This run uses the ASAP7 PDK with modified .lib files. The gates' delay, capacitance and power values were changed, so the results differ from those of the original ASAP7. The other PDK files (.lef, .gds, wire RC) are unchanged.

<file path="config.mk">
export PLATFORM = asap7
export DESIGN_NAME = fft_agu_ctrl
export DESIGN_NICKNAME = d
export VERILOG_FILES = /design/src/rtl/fft_agu_ctrl.sv
export SDC_FILE = /design/constraint.sdc
export NUM_CORES = 1
export LEC_CHECK = 0
export ABC_CLOCK_PERIOD_IN_PS = 690
export BUFFER_PORTS_ARGS = -buffer_cell BUFx2_ASAP7_75t_R
export CAP_MARGIN = 20
export CORE_ASPECT_RATIO = 0.6
export CORE_UTILIZATION = 50
export CORNER = TC
export CTS_BUF_LIST = BUFx4_ASAP7_75t_R
export DETAILED_ROUTE_END_ITERATION = 7
export PLACE_DENSITY = 0.79
export SKIP_CTS_REPAIR_TIMING = 1
export SLEW_MARGIN = 0
export SYNTH_ARGS = -nofsm -noshare
export SYNTH_HDL_FRONTEND = slang
export SYNTH_SLANG_ARGS = --single-unit
export TC_NLDM_LIB_FILES = /design/modified/asap7sc7p5t_AO_RVT_TT_nldm_211120.lib /design/modified/asap7sc7p5t_INVBUF_RVT_TT_nldm_220122.lib /design/modified/asap7sc7p5t_OA_RVT_TT_nldm_211120.lib /design/modified/asap7sc7p5t_SIMPLE_RVT_TT_nldm_211120.lib /design/modified/asap7sc7p5t_SEQ_RVT_TT_nldm_220123.lib
</file>
<file path="constraint.sdc">
# times in ps, capacitances in fF
create_clock -name clk -period 690 [get_ports clk]
set_input_delay 0 -clock clk [delete_from_list [all_inputs] [get_ports clk]]
set_output_delay 0 -clock clk [all_outputs]
set_load 5 [all_outputs]
</file>
<file path="src/rtl/fft_agu_ctrl.sv">
// Address-generation and sequencing FSM for an in-place radix-2 DIT FFT.
// Issues butterfly reads per stage, delays them to form write-back, and ping-pongs banks.
module fft_agu_ctrl #(
  parameter int N_LOG2  = 4,
  parameter int BFU_LAT = 3
) (
  input  logic              clk,
  input  logic              rst_n,
  input  logic              start,
  input  logic              abort,
  output logic              busy,
  output logic              done,
  output logic [N_LOG2-1:0] stage,
  output logic [N_LOG2-1:0] rd_addrA,
  output logic [N_LOG2-1:0] rd_addrB,
  output logic [N_LOG2-2:0] twiddle_idx,
  output logic              in_valid,
  output logic              bank_sel,
  output logic              wr_en,
  output logic [N_LOG2-1:0] wr_addrA,
  output logic [N_LOG2-1:0] wr_addrB,
  output logic              wr_bank,
  output logic              result_bank
);

  // state | meaning
  // IDLE  | waiting for start
  // ISSUE | one butterfly issued per cycle, k = 0..N/2-1
  // DRAIN | BFU_LAT idle cycles so the last write lands before the next stage reads
  // DONE  | one-cycle completion pulse
  typedef enum logic [1:0] {IDLE, ISSUE, DRAIN, DONE} state_t;

  localparam int DW = (BFU_LAT > 1) ? $clog2(BFU_LAT) : 1;
  localparam logic [DW-1:0]     D_INIT = DW'(BFU_LAT - 1);
  localparam logic [N_LOG2-2:0] K_LAST = '1;
  localparam logic [N_LOG2-2:0] K_ONE  = (N_LOG2-1)'(1);
  localparam logic [N_LOG2-1:0] S_LAST = N_LOG2'(N_LOG2 - 1);
  localparam logic [N_LOG2-1:0] S_ONE  = N_LOG2'(1);

  state_t            state, state_nxt;
  logic [N_LOG2-1:0] s, s_nxt;
  logic [N_LOG2-2:0] k, k_nxt;
  logic [DW-1:0]     d, d_nxt;
  logic              busy_nxt;
  logic [N_LOG2-1:0] a_nxt, b_nxt;
  logic [N_LOG2-2:0] tw_nxt;

  logic              pv  [BFU_LAT];
  logic [N_LOG2-1:0] pa  [BFU_LAT];
  logic [N_LOG2-1:0] pb  [BFU_LAT];
  logic              pbk [BFU_LAT];

  // Insert a 0 at bit position st of the butterfly index.
  function automatic logic [N_LOG2-1:0] addr_a(input logic [N_LOG2-1:0] st,
                                               input logic [N_LOG2-2:0] kk);
    logic [N_LOG2-1:0] kw, half, j;
    kw   = {1'b0, kk};
    half = S_ONE << st;
    j    = kw & (half - S_ONE);
    return ((kw >> st) << (st + S_ONE)) | j;
  endfunction

  function automatic logic [N_LOG2-2:0] tw_idx(input logic [N_LOG2-1:0] st,
                                               input logic [N_LOG2-2:0] kk);
    logic [N_LOG2-1:0] kw, half, j, t;
    kw   = {1'b0, kk};
    half = S_ONE << st;
    j    = kw & (half - S_ONE);
    t    = j << (S_LAST - st);
    return t[N_LOG2-2:0];
  endfunction

  always_comb begin
    state_nxt = state;
    s_nxt     = s;
    k_nxt     = k;
    d_nxt     = d;
    case (state)
      IDLE: if (start) begin
        state_nxt = ISSUE;
        s_nxt     = '0;
        k_nxt     = '0;
      end
      ISSUE: if (k == K_LAST) begin
        state_nxt = DRAIN;
        d_nxt     = D_INIT;
      end else begin
        k_nxt = k + K_ONE;
      end
      DRAIN: if (d == '0) begin
        if (s != S_LAST) begin
          state_nxt = ISSUE;
          s_nxt     = s + S_ONE;
          k_nxt     = '0;
        end else begin
          state_nxt = DONE;
        end
      end else begin
        d_nxt = d - DW'(1);
      end
      DONE: begin
        state_nxt = IDLE;
        s_nxt     = '0;
      end
      default: state_nxt = IDLE;
    endcase
    if (abort) begin
      state_nxt = IDLE;
      s_nxt     = '0;
      k_nxt     = '0;
      d_nxt     = '0;
    end
    busy_nxt = (state_nxt == ISSUE) || (state_nxt == DRAIN);
    a_nxt    = addr_a(s_nxt, k_nxt);
    b_nxt    = a_nxt | (S_ONE << s_nxt);
    tw_nxt   = tw_idx(s_nxt, k_nxt);
  end

  always_ff @(posedge clk or negedge rst_n) begin
    if (!rst_n) begin
      state       <= IDLE;
      s           <= '0;
      k           <= '0;
      d           <= '0;
      busy        <= 1'b0;
      done        <= 1'b0;
      in_valid    <= 1'b0;
      stage       <= '0;
      bank_sel    <= 1'b0;
      rd_addrA    <= '0;
      rd_addrB    <= '0;
      twiddle_idx <= '0;
      for (int i = 0; i < BFU_LAT; i++) begin
        pv[i]  <= 1'b0;
        pa[i]  <= '0;
        pb[i]  <= '0;
        pbk[i] <= 1'b0;
      end
    end else begin
      state    <= state_nxt;
      s        <= s_nxt;
      k        <= k_nxt;
      d        <= d_nxt;
      busy     <= busy_nxt;
      done     <= (state_nxt == DONE);
      in_valid <= (state_nxt == ISSUE);
      stage    <= busy_nxt ? s_nxt : '0;
      bank_sel <= busy_nxt ? s_nxt[0] : 1'b0;
      if (state_nxt == ISSUE) begin
        rd_addrA    <= a_nxt;
        rd_addrB    <= b_nxt;
        twiddle_idx <= tw_nxt;
      end
      // Write-back delay line; abort kills everything still in flight.
      pv[0]  <= in_valid & ~abort;
      pa[0]  <= rd_addrA;
      pb[0]  <= rd_addrB;
      pbk[0] <= ~bank_sel;
      for (int i = 1; i < BFU_LAT; i++) begin
        pv[i]  <= pv[i-1] & ~abort;
        pa[i]  <= pa[i-1];
        pb[i]  <= pb[i-1];
        pbk[i] <= pbk[i-1];
      end
    end
  end

  assign wr_en       = pv[BFU_LAT-1];
  assign wr_addrA    = pa[BFU_LAT-1];
  assign wr_addrB    = pb[BFU_LAT-1];
  assign wr_bank     = pbk[BFU_LAT-1];
  assign result_bank = ~S_LAST[0];

endmodule

</file>
<file path="asap7_excerpts/config.mk">
# Some lines of asap7/config.mk
# A value set with ?= is a default, which the design's own settings replace.
export DONT_USE_CELLS          = *x1p*_ASAP7* *xp*_ASAP7*
export DONT_USE_CELLS          += SDF* ICG*
export IO_PLACER_H             ?= M4
export IO_PLACER_V             ?= M5
export MIN_ROUTING_LAYER       ?= M2
export MIN_CLK_ROUTING_LAYER   ?= M4
export MAX_ROUTING_LAYER       ?= M7
</file>
<file path="asap7_excerpts/tech.lef">
# Some lines of asap7/lef/asap7_tech_1x_201209.lef
LAYER M1
  TYPE ROUTING ;
  DIRECTION VERTICAL ;
  PITCH 0.036 ;
  WIDTH 0.018 ;
END M1
LAYER M2
  TYPE ROUTING ;
  DIRECTION HORIZONTAL ;
  WIDTH 0.018 ;
  PITCH 0.045 0.036 ;
END M2
LAYER M3
  TYPE ROUTING ;
  DIRECTION VERTICAL ;
  PITCH 0.036 ;
  WIDTH 0.018 ;
END M3
LAYER M4
  TYPE ROUTING ;
  DIRECTION HORIZONTAL ;
  PITCH 0.048 ;
  WIDTH 0.024 ;
END M4
LAYER M5
  TYPE ROUTING ;
  DIRECTION VERTICAL ;
  PITCH 0.048 ;
  WIDTH 0.024 ;
END M5
LAYER M6
  TYPE ROUTING ;
  DIRECTION HORIZONTAL ;
  PITCH 0.064 ;
  WIDTH 0.032 ;
END M6
LAYER M7
  TYPE ROUTING ;
  DIRECTION VERTICAL ;
  PITCH 0.064 ;
  WIDTH 0.032 ;
  TYPE ROUTING ;
  DIRECTION VERTICAL ;
END M7
# Some lines of asap7/lef/asap7sc7p5t_28_R_1x_220121a.lef
SITE asap7sc7p5t
  CLASS CORE ;
  SIZE 0.054 BY 0.270 ;
END asap7sc7p5t
</file>
<file path="asap7_excerpts/setRC.tcl">
# Some lines of asap7/setRC.tcl
# Resistance in kohm and capacitance in fF, per um of wire. Final timing uses extracted values instead.
set_layer_rc -layer M2 -resistance 4.62311E-02 -capacitance 1.84542E-01
set_layer_rc -layer M3 -resistance 3.63251E-02 -capacitance 1.53955E-01
set_layer_rc -layer M4 -resistance 2.03083E-02 -capacitance 1.89434E-01
set_layer_rc -layer M5 -resistance 1.93005E-02 -capacitance 1.71593E-01
set_layer_rc -layer M6 -resistance 1.18619E-02 -capacitance 1.76146E-01
set_layer_rc -layer M7 -resistance 1.25311E-02 -capacitance 1.47030E-01
set_wire_rc -signal -resistance 3.23151E-02 -capacitance 1.73323E-01
set_wire_rc -clock -resistance 5.13971E-02 -capacitance 1.44549E-01
</file>
<file path="asap7_excerpts/modified/cells.lib">
/* modified .lib: these are not the original PDK's values */
/* Excerpt of the modified library that the flow read. It holds, for a selection of cell families,
   the type with the most total area after synthesis of the first run. Some cells of the worst setup
   path after synthesis of the first run are included. Delay tables are given for some arcs of that
   path, cut to the rows and columns near its slews and loads. Where several tables fit an arc's
   edges, the slowest sets its delay; tables that set no delay on this path are left out. Further
   tables are examples, with their first few index points only. All files have the units and
   conditions of the first. Other cells, attributes and tables are omitted. */
/* /design/modified/asap7sc7p5t_AO_RVT_TT_nldm_211120.lib (modified) */
library (asap7sc7p5t_AO_RVT_TT_nldm_211120) {
  delay_model : table_lookup;
  capacitive_load_unit (1,ff);
  leakage_power_unit : "1pW";
  time_unit : "1ps";
  voltage_unit : "1V";
  input_threshold_pct_fall : 50;
  input_threshold_pct_rise : 50;
  nom_voltage : 0.7;
  output_threshold_pct_fall : 50;
  output_threshold_pct_rise : 50;
  slew_lower_threshold_pct_fall : 10;
  slew_lower_threshold_pct_rise : 10;
  slew_upper_threshold_pct_fall : 90;
  slew_upper_threshold_pct_rise : 90;
  lu_table_template (delay_template_7x7_x1) {
    variable_1 : input_net_transition;
    variable_2 : total_output_net_capacitance;
  }
  cell (AOI21x1_ASAP7_75t_R) {
    area : 0.11664;
    leakage_power () {
      value : 308.51;
    }
    pin (Y) {
      direction : output;
      function : "(!A1 * !B) + (!A2 * !B)";
      timing () {
        related_pin : "B";
        timing_sense : negative_unate;
        timing_type : combinational;
        when : "(A1 * !A2)";
        cell_rise (delay_template_7x7_x1) {
          index_1 ("10, 20");
          index_2 ("0.36, 0.72, 1.44");
          values ( \
            "11.026, 12.5769, 15.7292", \
            "13.9925, 15.9222, 19.1777" \
          );
        }
      }
    }
    pin (A1) {
      direction : input;
      capacitance : 1.29052;
    }
    pin (A2) {
      direction : input;
      capacitance : 1.11742;
    }
    pin (B) {
      direction : input;
      capacitance : 1.31587;
    }
  }
}
/* /design/modified/asap7sc7p5t_INVBUF_RVT_TT_nldm_220122.lib (modified) */
library (asap7sc7p5t_INVBUF_RVT_TT_nldm_211120) {
  lu_table_template (delay_template_7x7_x1) {
    variable_1 : input_net_transition;
    variable_2 : total_output_net_capacitance;
  }
  power_lut_template (power_template_7x7_x1) {
    variable_1 : input_transition_time;
    variable_2 : total_output_net_capacitance;
  }
  cell (BUFx2_ASAP7_75t_R) {
    area : 0.0729;
    leakage_power () {
      value : 291.952;
    }
    pin (Y) {
      direction : output;
      function : "A";
    }
    pin (A) {
      direction : input;
      capacitance : 0.523593;
    }
  }
  cell (BUFx6f_ASAP7_75t_R) {
    area : 0.1458;
    pin (Y) {
      direction : output;
      function : "A";
      timing () {
        related_pin : "A";
        timing_sense : positive_unate;
        timing_type : combinational;
        cell_fall (delay_template_7x7_x1) {
          index_1 ("10, 20, 40");
          index_2 ("2.88, 5.76, 11.52");
          values ( \
            "23.1684, 26.1164, 31.0517", \
            "27.8511, 30.7574, 35.6932", \
            "35.7285, 38.779, 43.8863" \
          );
        }
      }
    }
    pin (A) {
      direction : input;
      capacitance : 1.17881;
    }
  }
  cell (INVx1_ASAP7_75t_R) {
    area : 0.04374;
    leakage_power () {
      value : 134.036;
    }
    pin (Y) {
      direction : output;
      function : "!A";
      timing () {
        related_pin : "A";
        timing_sense : negative_unate;
        timing_type : combinational;
        cell_rise (delay_template_7x7_x1) {
          index_1 ("5, 10, 20");
          index_2 ("0.72, 1.44");
          values ( \
            "8.63394, 12.3016", \
            "10.8742, 14.5199", \
            "14.4915, 19.0857" \
          );
        }
      }
      internal_power () {
        related_pin : "A";
        rise_power (power_template_7x7_x1) {
          index_1 ("5, 10, 20");
          index_2 ("0.72, 1.44");
          values ( \
            "0.145891, 0.149708", \
            "0.139484, 0.143086", \
            "0.137238, 0.139514" \
          );
        }
      }
    }
    pin (A) {
      direction : input;
      capacitance : 0.613729;
    }
  }
}
/* /design/modified/asap7sc7p5t_OA_RVT_TT_nldm_211120.lib (modified) */
library (asap7sc7p5t_OA_RVT_TT_nldm_211120) {
  lu_table_template (delay_template_7x7_x1) {
    variable_1 : input_net_transition;
    variable_2 : total_output_net_capacitance;
  }
  power_lut_template (power_template_7x7_x1) {
    variable_1 : input_transition_time;
    variable_2 : total_output_net_capacitance;
  }
  cell (OA211x2_ASAP7_75t_R) {
    area : 0.11664;
    pin (Y) {
      direction : output;
      function : "(A1 * B * C) + (A2 * B * C)";
      timing () {
        related_pin : "B";
        timing_sense : positive_unate;
        timing_type : combinational;
        when : "(A1 * A2 * C)";
        cell_fall (delay_template_7x7_x1) {
          index_1 ("10, 20, 40");
          index_2 ("1.44, 2.88, 5.76");
          values ( \
            "59.6733, 66.2225, 76.5746", \
            "65.02, 71.5376, 81.9599", \
            "77.319, 83.7504, 94.2552" \
          );
        }
      }
    }
    pin (A1) {
      direction : input;
      capacitance : 0.536901;
    }
    pin (A2) {
      direction : input;
      capacitance : 0.568599;
    }
    pin (B) {
      direction : input;
      capacitance : 0.433193;
    }
    pin (C) {
      direction : input;
      capacitance : 0.444899;
    }
  }
  cell (OA21x2_ASAP7_75t_R) {
    area : 0.10206;
    leakage_power () {
      value : 481.898;
    }
    pin (Y) {
      direction : output;
      function : "(A1 * B) + (A2 * B)";
      internal_power () {
        related_pin : "B";
        when : "(!A1 * A2)";
        rise_power (power_template_7x7_x1) {
          index_1 ("5, 10, 20");
          index_2 ("1.44, 2.88, 5.76");
          values ( \
            "0.228271, 0.239302, 0.250494", \
            "0.223404, 0.234103, 0.245581", \
            "0.217905, 0.222857, 0.235324" \
          );
        }
      }
    }
    pin (A1) {
      direction : input;
      capacitance : 0.610152;
    }
    pin (A2) {
      direction : input;
      capacitance : 0.64338;
    }
    pin (B) {
      direction : input;
      capacitance : 0.629919;
    }
  }
}
/* /design/modified/asap7sc7p5t_SIMPLE_RVT_TT_nldm_211120.lib (modified) */
library (asap7sc7p5t_SIMPLE_RVT_TT_nldm_211120) {
  lu_table_template (delay_template_7x7_x1) {
    variable_1 : input_net_transition;
    variable_2 : total_output_net_capacitance;
  }
  cell (AND2x2_ASAP7_75t_R) {
    area : 0.08748;
    leakage_power () {
      value : 238.16;
    }
    pin (Y) {
      direction : output;
      function : "(A * B)";
    }
    pin (A) {
      direction : input;
      capacitance : 0.531659;
    }
    pin (B) {
      direction : input;
      capacitance : 0.578954;
    }
  }
  cell (AND4x1_ASAP7_75t_R) {
    area : 0.10206;
    pin (Y) {
      direction : output;
      function : "(A * B * C * D)";
      timing () {
        related_pin : "B";
        timing_sense : positive_unate;
        timing_type : combinational;
        cell_fall (delay_template_7x7_x1) {
          index_1 ("20, 40, 80");
          index_2 ("0.72, 1.44, 2.88");
          values ( \
            "26.6484, 30.2248, 36.7208", \
            "33.5668, 37.281, 43.959", \
            "42.8799, 46.7398, 53.5876" \
          );
        }
      }
    }
    pin (A) {
      direction : input;
      capacitance : 0.654082;
    }
    pin (B) {
      direction : input;
      capacitance : 0.607773;
    }
    pin (C) {
      direction : input;
      capacitance : 0.604234;
    }
    pin (D) {
      direction : input;
      capacitance : 0.624557;
    }
  }
  cell (NAND2x1_ASAP7_75t_R) {
    area : 0.08748;
    leakage_power () {
      value : 124.993;
    }
    pin (Y) {
      direction : output;
      function : "(!A) + (!B)";
      timing () {
        related_pin : "A";
        timing_sense : negative_unate;
        timing_type : combinational;
        cell_rise (delay_template_7x7_x1) {
          index_1 ("5, 10");
          index_2 ("0.72, 1.44");
          values ( \
            "10.9997, 14.1418", \
            "12.818, 16.0632" \
          );
        }
      }
    }
    pin (A) {
      direction : input;
      capacitance : 0.910968;
    }
    pin (B) {
      direction : input;
      capacitance : 0.911105;
    }
  }
  cell (NOR2x1_ASAP7_75t_R) {
    area : 0.08748;
    leakage_power () {
      value : 187.103;
    }
    pin (Y) {
      direction : output;
      function : "(!A * !B)";
      timing () {
        related_pin : "A";
        timing_sense : negative_unate;
        timing_type : combinational;
        cell_rise (delay_template_7x7_x1) {
          index_1 ("5, 10, 20");
          index_2 ("0.72, 1.44");
          values ( \
            "10.0658, 13.1087", \
            "11.6966, 14.7635", \
            "14.2857, 17.6984" \
          );
        }
      }
    }
    pin (A) {
      direction : input;
      capacitance : 1.22166;
    }
    pin (B) {
      direction : input;
      capacitance : 1.24096;
    }
  }
  cell (OR3x1_ASAP7_75t_R) {
    area : 0.08748;
    leakage_power () {
      value : 159.046;
    }
    pin (Y) {
      direction : output;
      function : "(A) + (B) + (C)";
      timing () {
        related_pin : "C";
        timing_sense : positive_unate;
        timing_type : combinational;
        cell_fall (delay_template_7x7_x1) {
          index_1 ("40, 80, 160");
          index_2 ("0.72, 1.44");
          values ( \
            "65.8673, 72.7227", \
            "75.8476, 82.9942", \
            "90.62, 98.2607" \
          );
        }
      }
    }
    pin (A) {
      direction : input;
      capacitance : 0.514613;
    }
    pin (B) {
      direction : input;
      capacitance : 0.481164;
    }
    pin (C) {
      direction : input;
      capacitance : 0.481413;
    }
  }
  cell (TIEHIx1_ASAP7_75t_R) {
    area : 0.04374;
    leakage_power () {
      value : 2.42006;
    }
    pin (H) {
      direction : output;
      function : "1";
    }
  }
}
/* /design/modified/asap7sc7p5t_SEQ_RVT_TT_nldm_220123.lib (modified) */
library (asap7sc7p5t_SEQ_RVT_TT_nldm_220123) {
  lu_table_template (delay_template_7x7) {
    variable_1 : input_net_transition;
    variable_2 : total_output_net_capacitance;
  }
  power_lut_template (passive_power_template_7x1) {
    variable_1 : input_transition_time;
  }
  cell (DFFASRHQNx1_ASAP7_75t_R) {
    area : 0.37908;
    leakage_power () {
      value : 458.802;
    }
    pin (QN) {
      direction : output;
      function : "IQN";
      timing () {
        related_pin : "CLK";
        timing_sense : non_unate;
        timing_type : rising_edge;
        cell_fall (delay_template_7x7) {
          index_1 ("5, 10, 20");
          index_2 ("1.44, 2.88, 5.76");
          values ( \
            "76.1542, 88.0531, 105.645", \
            "78.4138, 90.3185, 107.911", \
            "82.8141, 94.7211, 112.316" \
          );
        }
      }
    }
    pin (CLK) {
      direction : input;
      capacitance : 0.486044;
      internal_power () {
        when : "(!D * !RESETN * !SETN * !QN)";
        rise_power (passive_power_template_7x1) {
          index_1 ("5, 10");
          values ( \
            "0.443243, 0.438419" \
          );
        }
      }
    }
    pin (D) {
      direction : input;
      capacitance : 0.589763;
    }
    pin (RESETN) {
      direction : input;
      capacitance : 0.776779;
    }
    pin (SETN) {
      direction : input;
      capacitance : 1.13342;
    }
    ff (IQN,IQNN) {
      clear : "!SETN";
      clocked_on : "CLK";
      next_state : "!D";
      preset : "!RESETN";
    }
  }
}
</file>
# results with the modified .lib
The excerpt's cells in the synthesized netlist of the first run
{"cell_type": "DFFASRHQNx1", "n": 59, "area_um2": 22.366}
{"cell_type": "INVx1", "n": 58, "area_um2": 2.537}
{"cell_type": "OA21x2", "n": 13, "area_um2": 1.327}
{"cell_type": "NAND2x1", "n": 13, "area_um2": 1.137}
{"cell_type": "NOR2x1", "n": 13, "area_um2": 1.137}
{"cell_type": "AND2x2", "n": 12, "area_um2": 1.050}
{"cell_type": "BUFx2", "n": 13, "area_um2": 0.948}
{"cell_type": "OR3x1", "n": 10, "area_um2": 0.875}
{"cell_type": "AOI21x1", "n": 7, "area_um2": 0.816}
{"cell_type": "OA211x2", "n": 7, "area_um2": 0.816}
{"cell_type": "AND4x1", "n": 4, "area_um2": 0.408}
{"cell_type": "BUFx6f", "n": 1, "area_um2": 0.146}
{"cell_type": "TIEHIx1", "n": 1, "area_um2": 0.044}
{"cell_type": "other types (22)", "n": 48, "area_um2": 5.453}
{"cell_type": "total", "n": 259, "area_um2": 39.060}

Slew, load and delay along the worst setup path after synthesis of the first run
No wires, ideal clock.
{"block": "synth_path_start", "kind": "reg2reg", "launch_clk_at_ps": 0.0}
{"cell_type": "DFFASRHQNx1", "pins": "CLK to QN", "edges": "rise to fall", "input_slew_ps": 0.0, "fanout": 6, "load_cap_fF": 4.28, "arc_delay_ps": 94.4}
{"cell_type": "OR2x6", "pins": "A to Y", "edges": "fall to fall", "input_slew_ps": 61.7, "fanout": 6, "load_cap_fF": 3.29, "arc_delay_ps": 79.1}
{"cell_type": "OR5x1", "pins": "D to Y", "edges": "fall to fall", "input_slew_ps": 25.3, "fanout": 1, "load_cap_fF": 0.43, "arc_delay_ps": 88.7}
{"cell_type": "OA211x2", "pins": "B to Y", "edges": "fall to fall", "input_slew_ps": 27.6, "fanout": 1, "load_cap_fF": 1.18, "arc_delay_ps": 68.5}
{"cell_type": "BUFx6f", "pins": "A to Y", "edges": "fall to fall", "input_slew_ps": 23.8, "fanout": 4, "load_cap_fF": 2.10, "arc_delay_ps": 28.6}
{"cell_type": "OR4x2", "pins": "D to Y", "edges": "fall to fall", "input_slew_ps": 9.7, "fanout": 6, "load_cap_fF": 4.11, "arc_delay_ps": 102.7}
{"cell_type": "OR3x1", "pins": "C to Y", "edges": "fall to fall", "input_slew_ps": 50.8, "fanout": 2, "load_cap_fF": 1.19, "arc_delay_ps": 73.1}
{"cell_type": "AND4x1", "pins": "B to Y", "edges": "fall to fall", "input_slew_ps": 29.8, "fanout": 1, "load_cap_fF": 1.31, "arc_delay_ps": 33.1}
{"cell_type": "AOI21x1", "pins": "B to Y", "edges": "fall to rise", "input_slew_ps": 17.0, "fanout": 1, "load_cap_fF": 0.59, "arc_delay_ps": 14.2}
{"block": "synth_capture", "arrival_time_ps": 582.4, "t_required_ps": 654.9, "setup_slack_ps": 72.6}

# results with the modified .lib
==> summary.txt, run 1 <==
Routing
  • Wire per inst: 1.60 um
  • Drt drc: 0
  • Total number of vias: 2493
  • Routed Antenna Nets: 0
  • Routed WL: 648 um
  • Vias per std cell: 6.14
  • Highest routed metal layer: M5
  • DRT M2 WL: 273 um
  • DRC violation total after the first TritonRoute iteration: 57
  • WL M4: 76 um
  • Drt pass-1 iters: 4
  • M3 WL: 278 um

Run
  • Max Cap Viol: 0

Timing
  • Max Freq: 1610 MHz
  • Unrepaired setup endpoints after global routing: no
  • Slew at the pin with the worst max-slew slack: 243 ps
  • Fin Setup TNS: 0 ps
  • Max-slew violation count: 0
  • Crit share post-route: 90.1%
  • Final Hold Viols: 0
  • Final hold slack: 9.76 ps
  • Crit path time final: 622 ps
  • Setup-failing EPs final: 0
  • Slew margin rel.: 24.1%
  • Layout Skew: 5.64 ps

CTS
  • Inserted Clock Buffers: 9
  • Clock sink total: 59
  • Htree depth: 3
  • Clock latency on the worst-skew pair: 84 ps
  • CTS tree: built
  • Clock-pin transition on the worst setup and hold timing paths: 27 ps
  • Clock buffer depth: 2
  • CTS Root Cell: BUFx4

Worst setup path
  • Worst Setup Path Type: reg -> reg
  • Arrival time at the worst endpoint: 679 ps
  • Crit end category: register
  • CP startpoint kind: register
  • Peak fanout along the critical path: 6
  • Worst path required time: 747 ps

Placement
  • Post-Place Cells: 385
  • Gpl congestion: 0.557
  • I/O Buffers: 32
  • Final HPWL DP: 471 um

Global route
  • Tot GR Track Use: 7.44%
  • Largest net degree at the start of global routing: 60
  • Grt total ovfl: 0
  • Vias in the first global route: 2328
  • Global-route wire length before repair: 1.11 mm

Floorplan
  • Initial Util: 51.0%
  • Die H: 8.85 um
  • Die X: 13.4 um
  • Core area: 76.5 sq um
  • Die area: 119 sq um
  • Row cnt: 25
  • # IOs: 34

Synth
  • Top FF cell, synth: DFFASRHQNx1
  • Synthesized flop and latch total: 59
  • Cells after Synth: 259
  • Seq/Total Area, Yosys: 57.3%
  • Syn_area_per_cell: 0.151 sq um
  • Synth unique cells: 35
  • Yosys warnings: 1
  • Synthesized area: 39.1 sq um
  • Async set or reset register ratio after synthesis: 100%

Hold path
  • HP Class: in -> async

Layout
  • Layout Cells excl Fill: 406
  • Most frequent cells in the layout: DFFASRHQNx1, TIEHIx1, INVx1
  • Finished Core Util: 60.1%
  • Antenna cells: 0
  • Seq. cell area: 22.4 sq um
  • Area of the multi-input gates: 12.3 sq um
  • Layout fillers: 444
  • Share of cells above drive strength 1: 28.9%
  • P&R area growth vs syn: 17.8%
  • Layout Nets: 355

Power
  • VDD IR-drop max: 1.44 mV
  • Pleak: 61.5 nW
  • P per Cell Area: 5750 mW/mm^2

Status
  • Status: complete, no violations
## flip-flops by register name (all words and copies together) (netlist names)
name	flops
bank_sel	1
busy	1
d	2
done	1
in_valid	1
k	3
pa	8
pb	8
pbk	2
pv	2
rd_addrA	4
rd_addrB	4
s	4
stage	3
state	2
twiddle_idx	3
wr_addrA	4
wr_addrB	4
wr_bank	1
wr_en	1
## cells in the mapped netlist, types with 4 or more instances
cell,count,area (sq um)
AND2x2,12,1.05
AND3x1,8,0.700
AND4x1,4,0.408
AO21x1,4,0.350
AOI21x1,7,0.816
BUFx2,13,0.948
DFFASRHQNx1,59,22.4
INVx1,58,2.54
NAND2x1,13,1.14
NOR2x1,13,1.14
OA211x2,7,0.816
OA21x2,13,1.33
OAI22x1,5,0.729
OR2x2,6,0.525
OR3x1,10,0.875
## critical path, cell delays in order (launching register included)
cell         delay [ps]
DFFASRHQNx1         108
OR2x6                84
OR5x1                90
OA211x2              76
OR5x1               112
OR3x1                75
AND4x1               36
AOI21x1              15
## cells by family after synthesis
family                 Yosys count  share of synthesized area (%)
other                            2                          0.224
flip-flops                      59                           57.3
AND/OR/NAND/NOR                 75                           17.9
AO/OA/AOI/OAI                   44                           13.7
buffers and inverters           79                           10.9
## power breakdown
group	internal (W)	total (W)	switching, W
Combinational	0.0000134	0.0000365	0.0000231
Sequential	0.000138	0.000142	0.00000391
Clock	0.0000467	0.0000855	0.0000388
Total	0.000199	0.000264	0.0000658
## layer usage
layer,vias up,GRT usage [%]
M4,28,3.28
M7,-,0
M5,0,2.45
M3,149,12.3
M1,935,-
M6,0,0
M2,1381,18.9
## path summary, 6_finish.rpt
check / from / to / slack, ps / cells after the start
max in group asynchronous: rst_n / k[0] / 618 / 4
worst max register to register: s[1] / rd_addrB[3] / 68 / 7
worst min register to register: pa[10] / pa[6] / 55 / 1
worst min-delay path: rst_n / wr_en / 10 / 4
min in group clk: abort / s[1] / 13 / 4
worst max-delay path: s[1] / rd_addrB[3] / 68 / 7
## final cells by class
type | count | area share [%]
clock buffers | 10 | 2.22
clock inverters | 6 | 0.919
inverters | 60 | 5.77
multi-input cells | 119 | 26.8
flip-flops and latches | 59 | 48.6
well taps | 50 | 3.17
tie cells | 60 | 5.70
repair buffers | 42 | 6.81
## per-stage QoR
stage                     setup WS (ps)  instance area, sq um  total power (W)
after global routing               56.7                  46.0         0.000272
final                              68.3                  46.0         0.000264
after floorplan                    72.6                  41.6         0.000174
after detailed placement           72.1                  44.2         0.000182
after CTS                          70.1                  45.7         0.000265
after global placement             78.6                  44.2         0.000182
Note: power is estimated with default switching activity, not from simulation.
==> inputs of run 2 (changes only) <==
--- a/config.mk
+++ b/config.mk
@@ -6,7 +6,7 @@
 export NUM_CORES = 1
 export LEC_CHECK = 0
 export ABC_CLOCK_PERIOD_IN_PS = 690
-export BUFFER_PORTS_ARGS = -buffer_cell BUFx2_ASAP7_75t_R
+export BUFFER_PORTS_ARGS = -buffer_cell BUFx4_ASAP7_75t_R
 export CAP_MARGIN = 20
 export CORE_ASPECT_RATIO = 0.6
 export CORE_UTILIZATION = 50
# results with the modified .lib
==> summary.txt, run 2 (synthesis gave the netlist of run 1 again) <==
Timing
  • Final worst setup slack: 59.9 ps
  • Slew margin rel.: 51.3%
  • Max-slew violation count: 0
  • Slew at the pin with the worst max-slew slack: 156 ps
  • Fin Setup TNS: 0 ps
  • Final Hold Viols: 0
  • Crit path time final: 630 ps
  • Layout Skew: 5.17 ps
  • Setup-failing EPs final: 0
  • Max Freq: 1590 MHz
  • Crit share post-route: 91.3%
  • Unrepaired setup endpoints after global routing: no

Floorplan
  • Die X: 13.4 um
  • # IOs: 34
  • Core area: 76.5 sq um
  • Initial Util: 51.0%
  • Die area: 119 sq um
  • Die H: 8.85 um
  • Row cnt: 25

Layout
  • Layout Nets: 354
  • Antenna cells: 0
  • Most frequent cells in the layout: DFFASRHQNx1, TIEHIx1, INVx1
  • Top flop regs: pa: 8 flops, pb: 8 flops
  • P&R area growth vs syn: 20.2%
  • Share of cells above drive strength 1: 28.7%

Worst setup path
  • Worst Setup Path Type: reg -> reg
  • CP startpoint kind: register
  • Peak fanout along the critical path: 6
  • Arrival time at the worst endpoint: 687 ps
  • Worst path required time: 747 ps
  • Crit end category: register

Placement
  • Final HPWL DP: 497 um
  • I/O Buffers: 32
  • Gpl congestion: 0.586
  • Pre-CTS setup slack: 66.6 ps

Global route
  • Largest net degree at the start of global routing: 60
  • Vias in the first global route: 2266
  • Global-route wire length before repair: 1.10 mm
  • Tot GR Track Use: 7.54%
  • Grt total ovfl: 0

Power
  • Pleak: 66.6 nW
  • P_sw: 0.0000681 W
  • P per Cell Area: 5720 mW/mm^2
  • Switching part of the total: 25.4%
  • P_int: 0.000200 W
  • Total Power: 0.000269 W
  • VDD IR-drop max: 1.24 mV
  • Clock power share: 31.5%
  • Flop pwr share: 53.0%
  • Gate power share: 15.5%

Routing
  • Routed WL: 688 um
  • Wire per inst: 1.70 um
  • DRC violation total after the first TritonRoute iteration: 50
  • WL M4: 72 um
  • Total number of vias: 2563
  • Drt pass-1 iters: 3
  • DRT M2 WL: 289 um
  • Drt drc: 0
  • M3 WL: 311 um
  • Vias per std cell: 6.33
  • Routed Antenna Nets: 0

Run
  • Max Cap Viol: 0

CTS
  • Clock sink total: 59
  • Clock buffer depth: 2
  • Inserted Clock Buffers: 9
  • Clock-pin transition on the worst setup and hold timing paths: 29 ps
  • CTS tree: built
  • Htree depth: 3
  • CTS Root Cell: BUFx4
  • Clock latency on the worst-skew pair: 83 ps

Hold path
  • HP Class: in -> reg

Status
  • Status: complete, no violations
[run 2: cell types whose count changed in the layout (fill, tap and decap cells not counted), sizes merged]
cell	change
BUF	-2
INV	+1
[run 2: worst paths after layout]
path / startpoint / slack, ps / cells after the start / to
worst max-delay path: s[1] / 60 / 7 / rd_addrB[3]
max in group asynchronous: rst_n / 631 / 5 / pa[5]
worst min register to register: pa[6] / 58 / 1 / wr_addrA[2]
worst max register to register: s[1] / 60 / 7 / rd_addrB[3]
worst min-delay path: abort / 9 / 4 / d[1]
min in group asynchronous: rst_n / 15 / 5 / stage[1]
[run 2: cell type report]
type / instances / area, sq um
Multi-Input combinational cell: 119 / 12.3
Fill cell: 418 / 29.6
Tie cell: 60 / 2.62
Timing Repair Buffer: 41 / 4.07
Clock inverter: 7 / 0.539
Clock buffer: 9 / 0.919
Sequential cell: 59 / 22.4
Inverter: 60 / 2.65
Tap cell: 50 / 1.46
[run 2: routing by layer]
layer	global-route usage, %	vias to the layer above	share of wire [%]
M6	0	0	0
M1	-	933	-
M2	19.2	1436	42
M4	3.01	27	10
M5	2.30	0	2.2
M3	12.8	167	45
M7	0	-	0
[run 2: metrics by stage]
stage               utilization, %  instances  area (sq um)  hold WS, ps
global placement              58.7        383          45.0         38.9
global route                  61.4        405          47.0         5.99
CTS                           60.6        399          46.4        -54.6
detailed placement            58.7        383          45.0         38.8
floorplan                        -        317          41.6        -27.7
finish                        61.4        405          47.0         8.61
[run 2: critical path, stage by stage (launching register included)]
cell and delay [ps]:
DFFASRHQNx1 109, OR2x6 84, OR5x1 91, OA211x2 76
OR4x2 115, OR3x1 77, AND4x1 34, AOI21x1 15
[run 2: power by group through the flow]
| stage | registers, W | clock network (W) | logic, W |
|---|---|---|---|
| 6_report | 0.000142 | 0.0000845 | 0.0000417 |
| 5_1_grt | 0.000143 | 0.0000892 | 0.0000436 |
| 4_1_cts | 0.000142 | 0.0000858 | 0.0000407 |
| 3_5_place_dp | 0.000147 | 0 | 0.0000406 |
| 3_3_place_gp | 0.000146 | 0 | 0.0000403 |
| 2_1_floorplan | 0.000146 | 0 | 0.0000285 |
==> inputs of run 3 (changes only) <==
--- a/config.mk
+++ b/config.mk
@@ -14,6 +14,7 @@
 export CTS_BUF_LIST = BUFx4_ASAP7_75t_R
 export DETAILED_ROUTE_END_ITERATION = 7
 export PLACE_DENSITY = 0.79
+export RECOVER_POWER = 100
 export SKIP_CTS_REPAIR_TIMING = 1
 export SLEW_MARGIN = 0
 export SYNTH_ARGS = -nofsm -noshare
# results with the modified .lib
==> summary.txt, run 3 (synthesis gave the netlist of run 1 again) <==
Status
  • Status: complete, but fails checks
  • Violated checks: slew limit

Routing
  • Vias per std cell: 6.33
  • Drt drc: 0
  • Routed WL: 688 um
  • DRT M2 WL: 284 um
  • DRC violation total after the first TritonRoute iteration: 45
  • Routed Antenna Nets: 0
  • WL M4: 77 um
  • Drt pass-1 iters: 4
  • Wire per inst: 1.70 um
  • Total number of vias: 2564
  • M3 WL: 308 um

Global route
  • Vias in the first global route: 2266
  • Global-route wire length before repair: 1.10 mm
  • Tot GR Track Use: 7.54%
  • Grt total ovfl: 0
  • Largest net degree at the start of global routing: 60

Worst setup path
  • Worst reg2reg path depth: 7
  • CP max stage cell: OR4x1
  • Reg2Reg Setup Slack: 41 ps
  • Buf+Inv Stages, Crit Path: 0
  • Crit-path cells: OR2x4 -> OR5x1 -> OA211x2 -> OR4x1 -> OR3x1 -> AND4x1 -> AOI21x1
  • Worst path required time: 747 ps
  • Peak fanout along the critical path: 6
  • Crit-path max cell delay: 116 ps
  • Crit path from: s[0]
  • CP Capture Point: rd_addrB[3]
  • R2r startpoint: s[0]
  • Arrival time at the worst endpoint: 706 ps
  • RR Endpoint: rd_addrB[3]
  • Crit end category: register
  • Family with the most delay on the worst path: simple AND/OR/NAND/NOR gates
  • CP Depth: 7
  • Worst Setup Path Type: reg -> reg
  • CP startpoint kind: register

Placement
  • Pre-CTS setup slack: 66.6 ps
  • Gpl congestion: 0.586
  • Final HPWL DP: 497 um
  • I/O Buffers: 32

Floorplan
  • Die X: 13.4 um
  • # IOs: 34
  • Row cnt: 25
  • Die area: 119 sq um
  • Die H: 8.85 um
  • Core area: 76.5 sq um
  • Initial Util: 51.0%

CTS
  • CTS Root Cell: BUFx4
  • Htree depth: 3
  • Clock buffer depth: 2
  • Clock latency on the worst-skew pair: 83 ps
  • Clock-pin transition on the worst setup and hold timing paths: 29 ps
  • Clock sink total: 59
  • CTS tree: built
  • Inserted Clock Buffers: 9

Timing
  • Crit share post-route: 94.1%
  • Setup-failing EPs final: 0
  • Final worst setup slack: 40.6 ps
  • Crit path time final: 649 ps
  • Layout Skew: 5.35 ps
  • Final hold slack: 7.11 ps
  • Fin Setup TNS: 0 ps
  • Max Freq: 1540 MHz
  • Slew at the pin with the worst max-slew slack: 343 ps
  • Unrepaired setup endpoints after global routing: no
  • Max-slew violation count: 60
  • Slew margin rel.: -7.13%
  • Final Hold Viols: 0

Power
  • Switching part of the total: 25.4%
  • Pleak: 65.5 nW
  • P_sw: 0.0000682 W
  • P_int: 0.000200 W
  • Clock power share: 31.5%
  • Flop pwr share: 53.1%
  • P per Cell Area: 5750 mW/mm^2
  • Gate power share: 15.4%
  • VDD IR-drop max: 1.25 mV

Hold path
  • HP Class: in -> reg

Layout
  • Antenna cells: 0
  • Layout Nets: 354
  • Layout fillers: 418
  • Most frequent cells in the layout: INVx1, DFFASRHQNx1, TIEHIx1
  • P&R area growth vs syn: 19.7%
  • Top flop regs: pa: 8 flops, pb: 8 flops
  • Share of cells above drive strength 1: 28.2%

Run
  • Max Cap Viol: 0
==> run 3: stage by stage <==
stage	power [W]	std cells	utilization (%)	cell area, sq um
final	0.000269	405	61.1	46.7
after global routing	0.000275	405	61.1	46.7
after CTS	0.000269	399	60.6	46.4
after detailed placement	0.000187	383	58.7	45.0
after global placement	0.000187	383	58.7	45.0
after floorplan	0.000174	317	-	41.6
==> run 3: power by group through the flow <==
stage	clock network [W]	logic (W)	registers [W]
global route	0.0000892	0.0000433	0.000143
detailed placement	0	0.0000406	0.000147
CTS	0.0000858	0.0000407	0.000142
global placement	0	0.0000403	0.000146
finish	0.0000846	0.0000414	0.000143
floorplan	0	0.0000285	0.000146
==> run 3: area by class of cell <==
| cell class | count | area [sq um] | share of cell area, % |
|---|---|---|---|
| clock buffer | 9 | 0.919 | 1.97 |
| clock inverter | 7 | 0.539 | 1.15 |
| inverter | 60 | 2.64 | 5.65 |
| multi-input combinational | 119 | 12.3 | 26.2 |
| sequential | 59 | 22.4 | 47.8 |
| tap | 50 | 1.46 | 3.12 |
| tie | 60 | 2.62 | 5.61 |
| timing repair buffer | 41 | 3.94 | 8.42 |
==> run 3: worst min-delay path: stages <==
cell,delay [ps]
BUFx2,17
BUFx4,37
INVx1,28
AND3x1,31
==> run 3: worst min path at each step <==
stage,start,end,slack (ps),depth (start not counted)
after floorplan,rst_n,bank_sel,-28,0
after global placement,rst_n,wr_addrB[0],39,1
after detailed placement,rst_n,wr_en,39,1
after CTS,rst_n,done,-55,1
after global routing,abort,d[1],6,4
final,abort,d[1],7,4
==> run 3: layer usage <==
metal	track usage, %	vias up	part of all wire, %
M2	19.2	1431	41
M5	2.30	0	2.5
M1	-	933	-
M7	0	-	0
M4	3.01	30	11
M6	0	0	0
M3	12.8	170	45
